File: src/rtl/addr_seq_gen.sv
// rtl/addr_seq_gen.sv - table-based strided, bank-wrapping address burst generator
// Optional zero-bubble burst chaining: define ADDR_SEQ_GEN_B2B_EN.
module addr_seq_gen #(
  parameter int ADDR_W = 14,
  parameter int BANK_W = 2,
  parameter int IDX_W  = 4,
  parameter int LEN_W  = 10,
  parameter int STR_W  = 4
) (
  input  logic              clk,
  input  logic              rst,
  input  logic              cfg_we,
  input  logic [IDX_W-1:0]  cfg_idx,
  input  logic [ADDR_W-1:0] cfg_data,
  input  logic              cmd_valid,
  output logic              cmd_ready,
  input  logic [IDX_W-1:0]  cmd_idx,
  input  logic [LEN_W-1:0]  cmd_len,
  input  logic [STR_W-1:0]  cmd_stride,
  output logic              addr_valid,
  input  logic              addr_ready,
  output logic [ADDR_W-1:0] addr,
  output logic              addr_last,
  output logic              busy
);

  localparam int OFF_W = ADDR_W - BANK_W;
  localparam int DEPTH = 2 ** IDX_W;

  typedef enum logic {IDLE, RUN} state_t;

  state_t            state_q, state_d;
  logic [ADDR_W-1:0] table_q [DEPTH];
  logic [ADDR_W-1:0] table_d [DEPTH];
  logic [ADDR_W-1:0] addr_q, addr_d;
  logic [LEN_W-1:0]  len_q, len_d;
  logic [LEN_W-1:0]  cnt_q, cnt_d;
  logic [STR_W-1:0]  stride_q, stride_d;
  logic              addr_valid_q, addr_valid_d;
  logic              addr_last_q, addr_last_d;

  logic              beat_done;
  logic              last_done;
  logic              cmd_accept;
  logic [OFF_W-1:0]  next_off;
  logic [LEN_W-1:0]  cnt_inc;

  assign beat_done = addr_valid_q & addr_ready;
  assign last_done = beat_done & addr_last_q;

`ifdef ADDR_SEQ_GEN_B2B_EN
  assign cmd_ready = (state_q == IDLE) | ((state_q == RUN) & last_done);
`else
  assign cmd_ready = (state_q == IDLE);
`endif

  assign cmd_accept = cmd_valid & cmd_ready;
  // Offset arithmetic is confined to OFF_W bits so a wrap never carries into the bank.
  assign next_off   = addr_q[OFF_W-1:0] + OFF_W'(stride_q);
  assign cnt_inc    = cnt_q + LEN_W'(1);

  always_comb begin
    state_d      = state_q;
    table_d      = table_q;
    addr_d       = addr_q;
    len_d        = len_q;
    cnt_d        = cnt_q;
    stride_d     = stride_q;
    addr_valid_d = addr_valid_q;
    addr_last_d  = addr_last_q;

    if (cfg_we) begin
      table_d[cfg_idx] = cfg_data;
    end

    if (last_done) begin
      state_d      = IDLE;
      addr_valid_d = 1'b0;
      addr_last_d  = 1'b0;
    end else if (beat_done) begin
      addr_d      = {addr_q[ADDR_W-1:OFF_W], next_off};
      cnt_d       = cnt_inc;
      addr_last_d = (cnt_inc == len_q);
    end

    // Reads table_q, so a same-cycle cfg write to this index is not yet visible.
    if (cmd_accept) begin
      state_d      = RUN;
      addr_d       = table_q[cmd_idx];
      len_d        = cmd_len;
      stride_d     = cmd_stride;
      cnt_d        = '0;
      addr_valid_d = 1'b1;
      addr_last_d  = (cmd_len == '0);
    end
  end

  always_ff @(posedge clk) begin
    if (rst) begin
      state_q      <= IDLE;
      addr_q       <= '0;
      len_q        <= '0;
      cnt_q        <= '0;
      stride_q     <= '0;
      addr_valid_q <= 1'b0;
      addr_last_q  <= 1'b0;
      for (int i = 0; i < DEPTH; i++) begin
        table_q[i] <= ADDR_W'(i);
      end
    end else begin
      state_q      <= state_d;
      addr_q       <= addr_d;
      len_q        <= len_d;
      cnt_q        <= cnt_d;
      stride_q     <= stride_d;
      addr_valid_q <= addr_valid_d;
      addr_last_q  <= addr_last_d;
      table_q      <= table_d;
    end
  end

  assign addr_valid = addr_valid_q;
  assign addr_last  = addr_last_q;
  assign addr       = addr_q;
  assign busy       = (state_q == RUN);

endmodule
File: config.mk
export PLATFORM = ihp-sg13g2
export DESIGN_NAME = addr_seq_gen
export DESIGN_NICKNAME = d
export VERILOG_FILES = /design/src/rtl/addr_seq_gen.sv
export SDC_FILE = /design/constraint.sdc
export NUM_CORES = 1
export LEC_CHECK = 0
export BUFFER_PORTS_ARGS = -buffer_cell sg13g2_buf_4
export CAP_MARGIN = 5
export CORE_MARGIN = 20
export CORE_UTILIZATION = 45
export DETAILED_ROUTE_END_ITERATION = 6
export SLEW_MARGIN = 0
export SYNTH_ARGS = -nofsm -noshare
export SYNTH_HDL_FRONTEND = slang
export SYNTH_SLANG_ARGS = --single-unit
File: constraint.sdc
create_clock -name clk -period 1.5 [get_ports clk]
set_input_delay 0 -clock clk [delete_from_list [all_inputs] [get_ports clk]]
set_output_delay 0 -clock clk [all_outputs]
set_load 0.03 [all_outputs]
==> out/results.ini, run 1 <==
[status]
outcome=completed

[place]
place_hpwl_um=38400
io_buffers=58
placed_cells=1764
finalWeightedCongestion=0.524

[global_routing]
track_usage=0.0850
grt_pass1_wl_um=76800
grt_start_max_net_pins=9
grt-ovfl-total=0
antenna_found_initial=0
grt_pass1_vias=11200

[floorplanning]
ios=59
tap_cells=0
core-area_mm2=0.0539
row_count=61
die_x_um=274
initial_utilization=0.458
die_y_um=274
die_area_mm2=0.0752

[pwr]
comb_power_share=0.059
power_frac_clock=0.378
power_density_mw_per_mm2=568
p_int_mw=14.3
power.switching_mw=2.76
ir_drop_mv=10.1
p_seq_frac=0.564
switching_share=0.161
p_leak_nw=1640

[clocking]
cts_made_buffers=42
cts_buffer_depth=3
h-tree-depth=3
cts_root_buffer=buf_8
clock_latency_ns=0.31
ctsResizeCount=0
cts_num_sinks=264
clkTransAtPathRegs_ns=0.03
cts_tree=done

[flow_run]
max-cap-violations=0

[sta]
fin_skew_ns=0.00884
slew_headroom=0.853
hold_viol_final=0
tightest_slew_ns=0.368
min_period_ns=1.33
finalSetupTns_ns=0
drv_fanout=0
slew_violations=0
finalSetupViolCount=0
grt_setup_unrepaired=no
clock.fmax_ghz=0.750
final.period_utilization=0.889

[layout]
fin_cells=1842
area_delta_synth_final_pct=22.0
layout-drive-gt1-share=0.0820
fill_cells=2915
layout.nets=1878
n_antenna_cell=0

[critical_path]
crit_required_ns=1.68
worstPathCellList=nand2_1 -> nor2_1 -> buf_1 -> nand2_1 -> nor4_2 -> nand4_1 -> nand3b_1
crit_top_cell=nand2_1
critPathLaunchType=flop
worstSetupPathType=reg -> reg
crit_family=simple AND/OR/NAND/NOR gates
endpoint_kind=flop
max_stage_delay_ns=0.22
crit_fanout=8
cp_slowest_cell=dfrbpq_1
worst-path-buf-inv=1
cp.arrival_ns=1.52

[drt]
antenna_left=0
wl_um=48800
vias=10700
routed_via_density=5.82
metal3WireLength_um=22000
metal4_length_um=976
wl_per_cell_um=26.5
drt-metal2-wl_um=25900
remaining_drc_errors=0
first_iter_violations=465
dr.pass1.iters=5

[logic_synthesis]
synth.area.top_cells=dfrbpq_1 (52%), nand2_1 (15%), mux4_1 (11%), a21oi_1 (8.1%), buf_1 (3.6%)
yosysUniqueCellTypes=35
seq_area_frac_synth=0.524
syn_inst=1432
synth_top_area_frac=0.524
synth_most_common_cell=nand2_1
postSynthAreaPerCell_um2=17.2
yosys.area.top_type=dfrbpq_1
synthTopCellsByCount=nand2_1 (505), dfrbpq_1 (264), a21oi_1 (221)
yosysWarnings=1
ys_ff_latch=264
synth_area_mm2=0.0247
ys.flop_type=dfrbpq_1

[min_path]
min_path_type=in -> reg

==> worst reg2reg max path, delay by kind of cell (launching register included) <==
family | cells | stage delay (ns)
buf+inv | 1 | 0.21
flops | 1 | 0.22
simple gates | 6 | 0.78
==> cell type report <==
type	count	area, um^2	area share
Tie cell	264	1920	0.0637
Timing Repair Buffer	251	2710	0.0899
Clock buffer	49	2030	0.0673
Multi-Input combinational cell	1005	10500	0.348
Inverter	9	49.0	0.00163
Sequential cell	264	12900	0.430
==> repair_timing <==
item | CTS | global route
endpoints found under the hold margin | 85 | 0
setup buffers | 0 | 0
hold buffers | 29 | 0
==> power groups by stage <==
stage               clock, mW  combinational (mW)  sequential, mW
finish                   6.46                1.00            9.64
global route             6.76                1.09            9.65
CTS                      6.51               0.992            9.64
detailed placement          0               0.939            9.72
global placement            0               0.927            9.71
floorplan                   0               0.649            9.71
==> layout by cell type (no fill, tap or decap) <==
| cell | synthesis | final |
|---|---|---|
| a21o_1 | 2 | 2 |
| a21oi_1 | 221 | 221 |
| a21oi_2 | 1 | 1 |
| a221oi_1 | 3 | 3 |
| a22oi_1 | 1 | 1 |
| and2_1 | 1 | 1 |
| and3_1 | 3 | 3 |
| and4_1 | 3 | 3 |
| buf_1 | 123 | 126 |
| buf_16 | 0 | 40 |
| buf_2 | 23 | 24 |
| buf_4 | 5 | 66 |
| buf_8 | 2 | 15 |
| dfrbpq_1 | 264 | 264 |
| dlygate4sd3_1 | 0 | 29 |
| inv_1 | 9 | 9 |
| mux2_1 | 6 | 6 |
| mux4_1 | 69 | 69 |
| nand2_1 | 505 | 505 |
| nand2b_1 | 9 | 9 |
| nand3_1 | 41 | 41 |
| nand3b_1 | 3 | 3 |
| nand4_1 | 7 | 7 |
| nor2_1 | 43 | 43 |
| nor2b_1 | 3 | 3 |
| nor3_1 | 15 | 15 |
| nor3_2 | 2 | 2 |
| nor4_1 | 5 | 5 |
| nor4_2 | 1 | 1 |
| o21ai_1 | 14 | 14 |
| or2_1 | 14 | 14 |
| or3_1 | 4 | 4 |
| or3_2 | 2 | 2 |
| or4_1 | 1 | 1 |
| tiehi | 1 | 264 |
| xnor2_1 | 19 | 19 |
| xor2_1 | 7 | 7 |
==> path summary, 6_finish.rpt <==
check / from / end / slack, ns / cells past startpoint
setup / recovery: addr_valid / addr[11] / 0.17 / 7
hold / removal: cfg_data[10] / table_q[10] / 0.05 / 4
setup reg to reg: addr_valid / addr[11] / 0.17 / 7
hold reg to reg: table_q[47] / table_q[47] / 0.30 / 2
==> kinds of logic after synthesis <==
kind of cell	count (synthesis)	synth area share
compound gates	242	0.0902
xor+xnor	26	0.0153
buf+inv	162	0.0515
flops	264	0.524
mux	75	0.111
other cells	1	0.000294
simple gates	662	0.208
==> routing by layer <==
metal / up-vias / GRT usage / share of wire
Metal3: 176 / 0.139 / 0.45
Metal5: - / 0 / 0
Metal1: 5633 / - / -
Metal2: 4914 / 0.208 / 0.53
Metal4: 0 / 0.000397 / 0.020
==> registers in the layout (all words and copies together) (netlist names) <==
name        flops
addr           14
addr_last       1
addr_valid      1
cnt_q          10
len_q          10
stride_q        4
table_q       224
==> stage by stage <==
step	setup WS, ns	power (mW)	instance area [um^2]	hold WS, ns	util
floorplan	0.159	10.4	26600	0.104	-
detailed placement	0.190	10.7	27600	0.179	0.512
finish	0.166	17.1	30100	0.0480	0.558
global placement	0.221	10.6	27600	0.176	0.512
CTS	0.176	17.1	30100	0.0238	0.558
global route	0.0138	17.5	30100	0.0391	0.558
Note: power is estimated with default switching activity, not from simulation.
==> run 2, diff against run 1 <==
--- a/config.mk
+++ b/config.mk
@@ -5,6 +5,7 @@
 export SDC_FILE = /design/constraint.sdc
 export NUM_CORES = 1
 export LEC_CHECK = 0
+export ABC_AREA = 1
 export BUFFER_PORTS_ARGS = -buffer_cell sg13g2_buf_4
 export CAP_MARGIN = 5
 export CORE_MARGIN = 20
==> run 2 against run 1 <==
- fmax shrank 5.1%
- hold slack worse by 0.011 ns
- critical endpoint is now addr[9]
- largest power group unchanged
- area after synthesis is 1.5% lower
- largest cell class unchanged
- critical path depth is 5 higher
- cell count grew 15%
- non-clock buffer count grew 75
- sequential cell count unchanged
- highest routed layer unchanged
==> out/results.ini, run 2 <==
[sta]
slew_violations=0  ; unchanged
clock.fmax_ghz=0.712  ; was 0.750 GHz
tightest_slew_ns=0.355  ; was 0.368 ns
fin_skew_ns=0.00535  ; was 0.00884 ns
min_period_ns=1.41  ; was 1.33 ns
hold_viol_final=0  ; unchanged
finalSetupViolCount=0  ; unchanged
drv_fanout=0  ; unchanged
final.period_utilization=0.937  ; was 0.889
slew_headroom=0.859  ; was 0.853
whs_ns=0.0367  ; was 0.0480 ns

[global_routing]
grtUsagemetal4=0.00268  ; was 0.000397
top_usage_layer=Metal2  ; unchanged
antenna_found_initial=0  ; unchanged
grt_use_metal3=0.144  ; was 0.139
grt-ovfl-total=0  ; unchanged
grt_pass1_wl_um=82600  ; was 76800 um
grt_start_max_net_pins=9  ; unchanged
track_usage=0.0940  ; was 0.0850
grt_use_metal2=0.239  ; was 0.208
grt_pass1_vias=12200  ; was 11200

[pwr]
power_density_mw_per_mm2=573  ; was 568 mW/mm^2
p_leak_nw=1570  ; was 1640 nW
ir_drop_mv=6.95  ; was 10.1 mV

[logic_synthesis]
yosysUniqueCellTypes=30  ; was 35
ys.flop_type=dfrbpq_1  ; unchanged
yosysWarnings=1  ; unchanged
ys_ff_latch=264  ; unchanged
synth.area.top_cells=dfrbpq_1 (53%), a21oi_1 (13%), o21ai_1 (13%), inv_1 (5.1%), buf_1 (4.2%)  ; was dfrbpq_1 (52%), nand2_1 (15%), mux4_1 (11%), a21oi_1 (8.1%), buf_1 (3.6%)
postSynthAreaPerCell_um2=15.0  ; was 17.2 um^2
syn_inst=1625  ; was 1432
synth_area_mm2=0.0243  ; was 0.0247 mm^2
yosys.area.top_type=dfrbpq_1  ; unchanged
synth_top_area_frac=0.532  ; was 0.524
seq_area_frac_synth=0.532  ; was 0.524
synth_most_common_cell=a21oi_1  ; was nand2_1
synthTopCellsByCount=a21oi_1 (360), o21ai_1 (358), dfrbpq_1 (264)  ; was nand2_1 (505), dfrbpq_1 (264), a21oi_1 (221)

[critical_path]
worst-path-buf-inv=1  ; unchanged
worstSetupPathType=reg -> reg  ; unchanged
endpoint_kind=flop  ; unchanged
crit_top_cell=nand2_2  ; was nand2_1
cp_slowest_cell=dfrbpq_2  ; was dfrbpq_1
crit_fanout=4  ; was 8
crit_family=simple AND/OR/NAND/NOR gates  ; unchanged
worstPathCellList=nand2_2 -> o21ai_1 -> nand2_2 -> nand2_2 -> nand2_2 -> nand2_2 -> nand4_1 -> nor3_2 -> buf_2 -> xnor2_1 -> o21ai_1 -> a21oi_1  ; was nand2_1 -> nor2_1 -> buf_1 -> nand2_1 -> nor4_2 -> nand4_1 -> nand3b_1
max_stage_delay_ns=0.20  ; was 0.22 ns
crit_required_ns=1.68  ; about the same
critPathLaunchType=flop  ; unchanged
cp.arrival_ns=1.58  ; was 1.52 ns

[layout]
layout-drive-gt1-share=0.0804  ; was 0.0820
largest_register_ffs=224  ; unchanged
post-route-util=0.579  ; was 0.558
area_delta_synth_final_pct=25.2  ; was 22.0%
fill_cells=2815  ; was 2915
top_register=table_q  ; unchanged
multi_input_area_mm2=0.00902  ; was 0.0105 mm^2
n_antenna_cell=0  ; unchanged
layout.nets=2151  ; was 1878
regArea_mm2=0.0129  ; about the same
layout_commonest_cell=a21oi_1  ; was nand2_1
final_cell_mix=a21oi_1 (360), o21ai_1 (358), tiehi (264), dfrbpq_1 (260), inv_1 (228)  ; was nand2_1 (505), dfrbpq_1 (264), tiehi (264), a21oi_1 (221), buf_1 (126)

[clocking]
cts_made_buffers=42  ; unchanged
clkTransAtPathRegs_ns=0.03  ; about the same
cts_root_buffer=buf_8  ; unchanged
clock_latency_ns=0.31  ; about the same
cts_tree=done  ; unchanged
cts_buffer_depth=3  ; unchanged
h-tree-depth=3  ; unchanged
cts_num_sinks=264  ; unchanged

[floorplanning]
die_x_um=272  ; was 274 um
ios=59  ; unchanged
die_area_mm2=0.0742  ; was 0.0752 mm^2
die_y_um=272  ; was 274 um
tap_cells=0  ; unchanged
row_count=60  ; was 61
initial_utilization=0.462  ; was 0.458
core-area_mm2=0.0526  ; was 0.0539 mm^2

[min_path]
min_path_type=in -> reg  ; unchanged

[place]
io_buffers=58  ; unchanged
place_hpwl_um=41000  ; was 38400 um
finalWeightedCongestion=0.472  ; was 0.524

[flow_run]
max-cap-violations=0  ; unchanged

[drt]
dr.pass1.iters=5  ; unchanged
wl_per_cell_um=25.2  ; was 26.5 um
first_iter_violations=695  ; was 465
wl_um=53200  ; was 48800 um
vias=12300  ; was 10700
remaining_drc_errors=0  ; unchanged
routed_via_density=5.80  ; was 5.82
antenna_left=0  ; unchanged

[status]
outcome=completed  ; unchanged

run 2: logic make-up (layout without fill, tap and decap cells):
logic type,Yosys count,after routing,share of synthesized area
compound gates,745,745,0.281
xor+xnor,24,24,0.0143
buf+inv,376,603,0.0967
flops,264,264,0.532
mux,2,2,0.00149
other cells,1,264,0.000299
simple gates,213,213,0.0744
run 2: through the flow:
stage,area (um^2),setup slack [ns],setup TNS [ns],cells,total power [mW]
4_1_cts,30400,0.0306,0,2110,17.5
2_1_floorplan,26200,0.0612,0,1888,10.5
3_3_place_gp,27900,0.0581,0,2031,10.9
5_1_grt,30400,-0.0183,-0.0193,2115,17.9
3_5_place_dp,27900,0.0405,0,2031,11.0
6_report,30400,0.0945,0,2115,17.4
run 2: final timing paths:
kind	start	endpoint	slack (ns)	depth (start not counted)
max	addr[0]	addr[9]	0.09	12
min reg2reg	table_q[158]	table_q[158]	0.29	2
min	cfg_idx[0]	table_q[156]	0.04	4
max reg2reg	addr[0]	addr[9]	0.09	12
run 2: worst min-delay path, stage by stage:
cell     delay, ns
buf_4         0.07
nor3_1        0.09
nand3_1       0.06
nand3_1       0.08
run 2: routing by layer:
layer   vias to the layer above  part of all wire  wire [um]
Metal1                     6396                 -          -
Metal4                        0             0.036       1900
Metal3                      300              0.42      22400
Metal5                        -                 0          0
Metal2                     5569              0.54      28900
run 2: where the power goes:
part           internal [mW]  switching, mW  total (mW)
Combinational          0.429          0.784        1.21
Clock                   4.30           2.17        6.47
Sequential              9.68         0.0759        9.75
Total                   14.4           3.03        17.4
run 2: layout make-up:
cell class | instances | area share
clock buffers | 49 | 0.0666
inverters | 228 | 0.0408
multi-input cells | 984 | 0.296
flip-flops and latches | 264 | 0.425
tie cells | 264 | 0.0629
repair buffers | 326 | 0.108
run 2: what timing repair did:
action	4_1_cts	5_1_grt
setup endpoints to repair	0	6
setup buffers	0	4
hold buffers	30	1
resized for setup	0	5
hold endpoints to repair	103	1
==> run 3, diff against run 2 <==
--- a/config.mk
+++ b/config.mk
@@ -10,6 +10,7 @@
 export CAP_MARGIN = 5
 export CORE_MARGIN = 20
 export CORE_UTILIZATION = 45
+export CTS_BUF_LIST = sg13g2_buf_16
 export DETAILED_ROUTE_END_ITERATION = 6
 export SLEW_MARGIN = 0
 export SYNTH_ARGS = -nofsm -noshare
==> run 3 against run 2 <==
- clock skew hardly changed
- global-route usage hardly changed
- power is 3.0% higher
- register-to-register slack hardly changed
- routed wire length is 0.24% higher
- first-iteration DRC count is 0.29% lower
- design area is 0.61% higher
- cell count stayed put
- sequential power hardly changed
- non-clock buffer count stayed put
- combinational power hardly changed
- hold slack better by 0.028 ns
==> out/results.ini, run 3 (same netlist as run 2, synthesis figures left out) <==
[pwr]
comb_power_share=0.068  ; was 0.070
power_density_mw_per_mm2=586  ; was 573 mW/mm^2
p_seq_frac=0.543  ; was 0.559
p_leak_nw=1560  ; was 1570 nW
power_frac_clock=0.389  ; was 0.371
power.switching_mw=3.09  ; was 3.03 mW
p_int_mw=14.9  ; was 14.4 mW
ir_drop_mv=10.3  ; was 6.95 mV
switching_share=0.172  ; was 0.174

[critical_path]
crit_top_cell=nand2_2  ; unchanged
worst-r2r-setup-slack_ns=0.09  ; about the same
endpoint_kind=flop  ; unchanged
worstSetupPathType=reg -> reg  ; unchanged
r2r_end=addr[9]  ; unchanged
cp_slowest_cell=dfrbpq_2  ; unchanged
crit_fanout=4  ; unchanged
worstPathCellList=nand2_2 -> o21ai_1 -> nand2_2 -> nand2_2 -> nand2_2 -> nand2_2 -> nand4_1 -> nor3_2 -> buf_2 -> xnor2_1 -> o21ai_1 -> a21oi_1  ; unchanged
r2r_start=addr[0]  ; unchanged
r2r_cells=12  ; unchanged
cp.arrival_ns=1.54  ; was 1.58 ns
critPathLaunchType=flop  ; unchanged
crit_required_ns=1.64  ; was 1.68 ns
max_stage_delay_ns=0.20  ; about the same

[drt]
vias=12300  ; about the same
routed_via_density=5.81  ; was 5.80
antenna_left=0  ; unchanged
wl_per_cell_um=25.2  ; about the same
dr.pass1.iters=4  ; was 5
drt-metal2-wl_um=28800  ; was 28900 um
first_iter_violations=693  ; was 695
metal4_length_um=2040  ; was 1900 um
remaining_drc_errors=0  ; unchanged
metal3WireLength_um=22500  ; was 22400 um
wl_um=53400  ; was 53200 um

[clocking]
h-tree-depth=3  ; unchanged
clock_latency_ns=0.26  ; was 0.31 ns
clkTransAtPathRegs_ns=0.02  ; was 0.03 ns
cts_buffer_depth=3  ; unchanged
cts_num_sinks=264  ; unchanged
cts_tree=done  ; unchanged
cts_root_buffer=buf_16  ; was buf_8
cts_made_buffers=42  ; unchanged

[place]
placed_cells=2031  ; unchanged
finalWeightedCongestion=0.472  ; unchanged
post-place-ws_ns=0.0405  ; unchanged
place_hpwl_um=41000  ; unchanged
io_buffers=58  ; unchanged

[layout]
fin_cells=2115  ; unchanged
largest_register_ffs=224  ; unchanged
area_delta_synth_final_pct=26.0  ; was 25.2%
layout.nets=2151  ; unchanged
final_cell_mix=a21oi_1 (360), o21ai_1 (358), tiehi (264), dfrbpq_1 (260), inv_1 (228)  ; unchanged
top_register=table_q  ; unchanged
layout_commonest_cell=a21oi_1  ; unchanged
layout-drive-gt1-share=0.0804  ; unchanged
n_antenna_cell=0  ; unchanged

[floorplanning]
tap_cells=0  ; unchanged
die_y_um=272  ; unchanged
die_x_um=272  ; unchanged
row_count=60  ; unchanged
ios=59  ; unchanged
die_area_mm2=0.0742  ; unchanged
initial_utilization=0.462  ; unchanged
core-area_mm2=0.0526  ; unchanged

[sta]
slew_violations=0  ; unchanged
finalSetupViolCount=0  ; unchanged
fin_skew_ns=0.00542  ; was 0.00535 ns
slew_headroom=0.858  ; was 0.859
finalSetupTns_ns=0  ; unchanged
min_period_ns=1.41  ; about the same
drv_fanout=0  ; unchanged
setup_slack_ns=0.0950  ; was 0.0945 ns
tightest_slew_ns=0.355  ; about the same
clock.fmax_ghz=0.712  ; about the same
final.period_utilization=0.937  ; about the same
hold_viol_final=0  ; unchanged

[global_routing]
grt-ovfl-total=0  ; unchanged
grt_pass1_wl_um=82900  ; was 82600 um
track_usage=0.0942  ; was 0.0940
grt_start_max_net_pins=9  ; unchanged
antenna_found_initial=0  ; unchanged
grt_pass1_vias=12200  ; about the same

[min_path]
min_to=len_q[7]  ; was table_q[156]
min_path_type=in -> reg  ; unchanged
hold_depth=5  ; was 4
hp-start=cmd_valid  ; was cfg_idx[0]

[status]
outcome=completed  ; unchanged

[flow_run]
max-cap-violations=0  ; unchanged

## run 3: cell types whose count changed in the layout (fill, tap and decap cells not counted), sizes merged
cell         delta
buf             +1
dlygate4sd3     -1
## run 3: through the flow
step                      utilization  total power, mW  hold slack (ns)  cell area [um^2]
final                           0.583             18.0           0.0648             30600
after global routing            0.583             18.4           0.0461             30600
after global placement          0.530             10.9            0.170             27900
after floorplan                     -             10.5           0.0995             26200
after detailed placement        0.530             11.0            0.171             27900
after CTS                       0.582             18.0           0.0550             30600
## run 3: timing repair
item                                    4_1_cts  5_1_grt
setup buffers                                 0        5
gates resized for setup                       0        5
hold endpoints to repair                     89        0
hold buffers                                 30        0
endpoints found under the setup margin        0        6
## run 3: power by group through the flow
stage / sequential (mW) / clock (mW) / combinational (mW)
floorplan: 9.83 / 0 / 0.678
global placement: 9.82 / 0 / 1.12
detailed placement: 9.83 / 0 / 1.14
CTS: 9.75 / 7.03 / 1.20
global route: 9.77 / 7.28 / 1.35
finish: 9.76 / 6.98 / 1.21
## run 3: worst max path at each step
| stage | to | depth (start not counted) | start | slack [ns] |
|---|---|---|---|---|
| floorplan | addr[11] | 13 | addr[0] | 0.06 |
| global placement | addr[11] | 12 | addr[0] | 0.06 |
| detailed placement | addr[11] | 12 | addr[0] | 0.04 |
| CTS | addr[11] | 12 | addr[0] | 0.03 |
| global route | addr[9] | 12 | addr[0] | -0.02 |
| finish | addr[9] | 12 | addr[0] | 0.09 |
## run 3: layer usage
metal / track usage / share of wire / vias up
Metal1: - / - / 6392
Metal2: 0.241 / 0.54 / 5580
Metal3: 0.143 / 0.42 / 310
Metal4: 0.00262 / 0.038 / 0
Metal5: 0 / 0 / -
## run 3: cell type report
cell class	instances	area [um^2]
repair buffers	326	3290
multi-input cells	984	9020
fillers	2790	22000
inverters	228	1240
clock buffers	49	2220
tie cells	264	1920
flip-flops and latches	264	12900
## run 3: worst max-delay path, delay by kind of cell (launching register included)
family          cells  cell delay (ns)
simple gates        7             0.56
buf+inv             1             0.12
compound gates      3             0.30
xor+xnor            1             0.10
flops               1             0.20
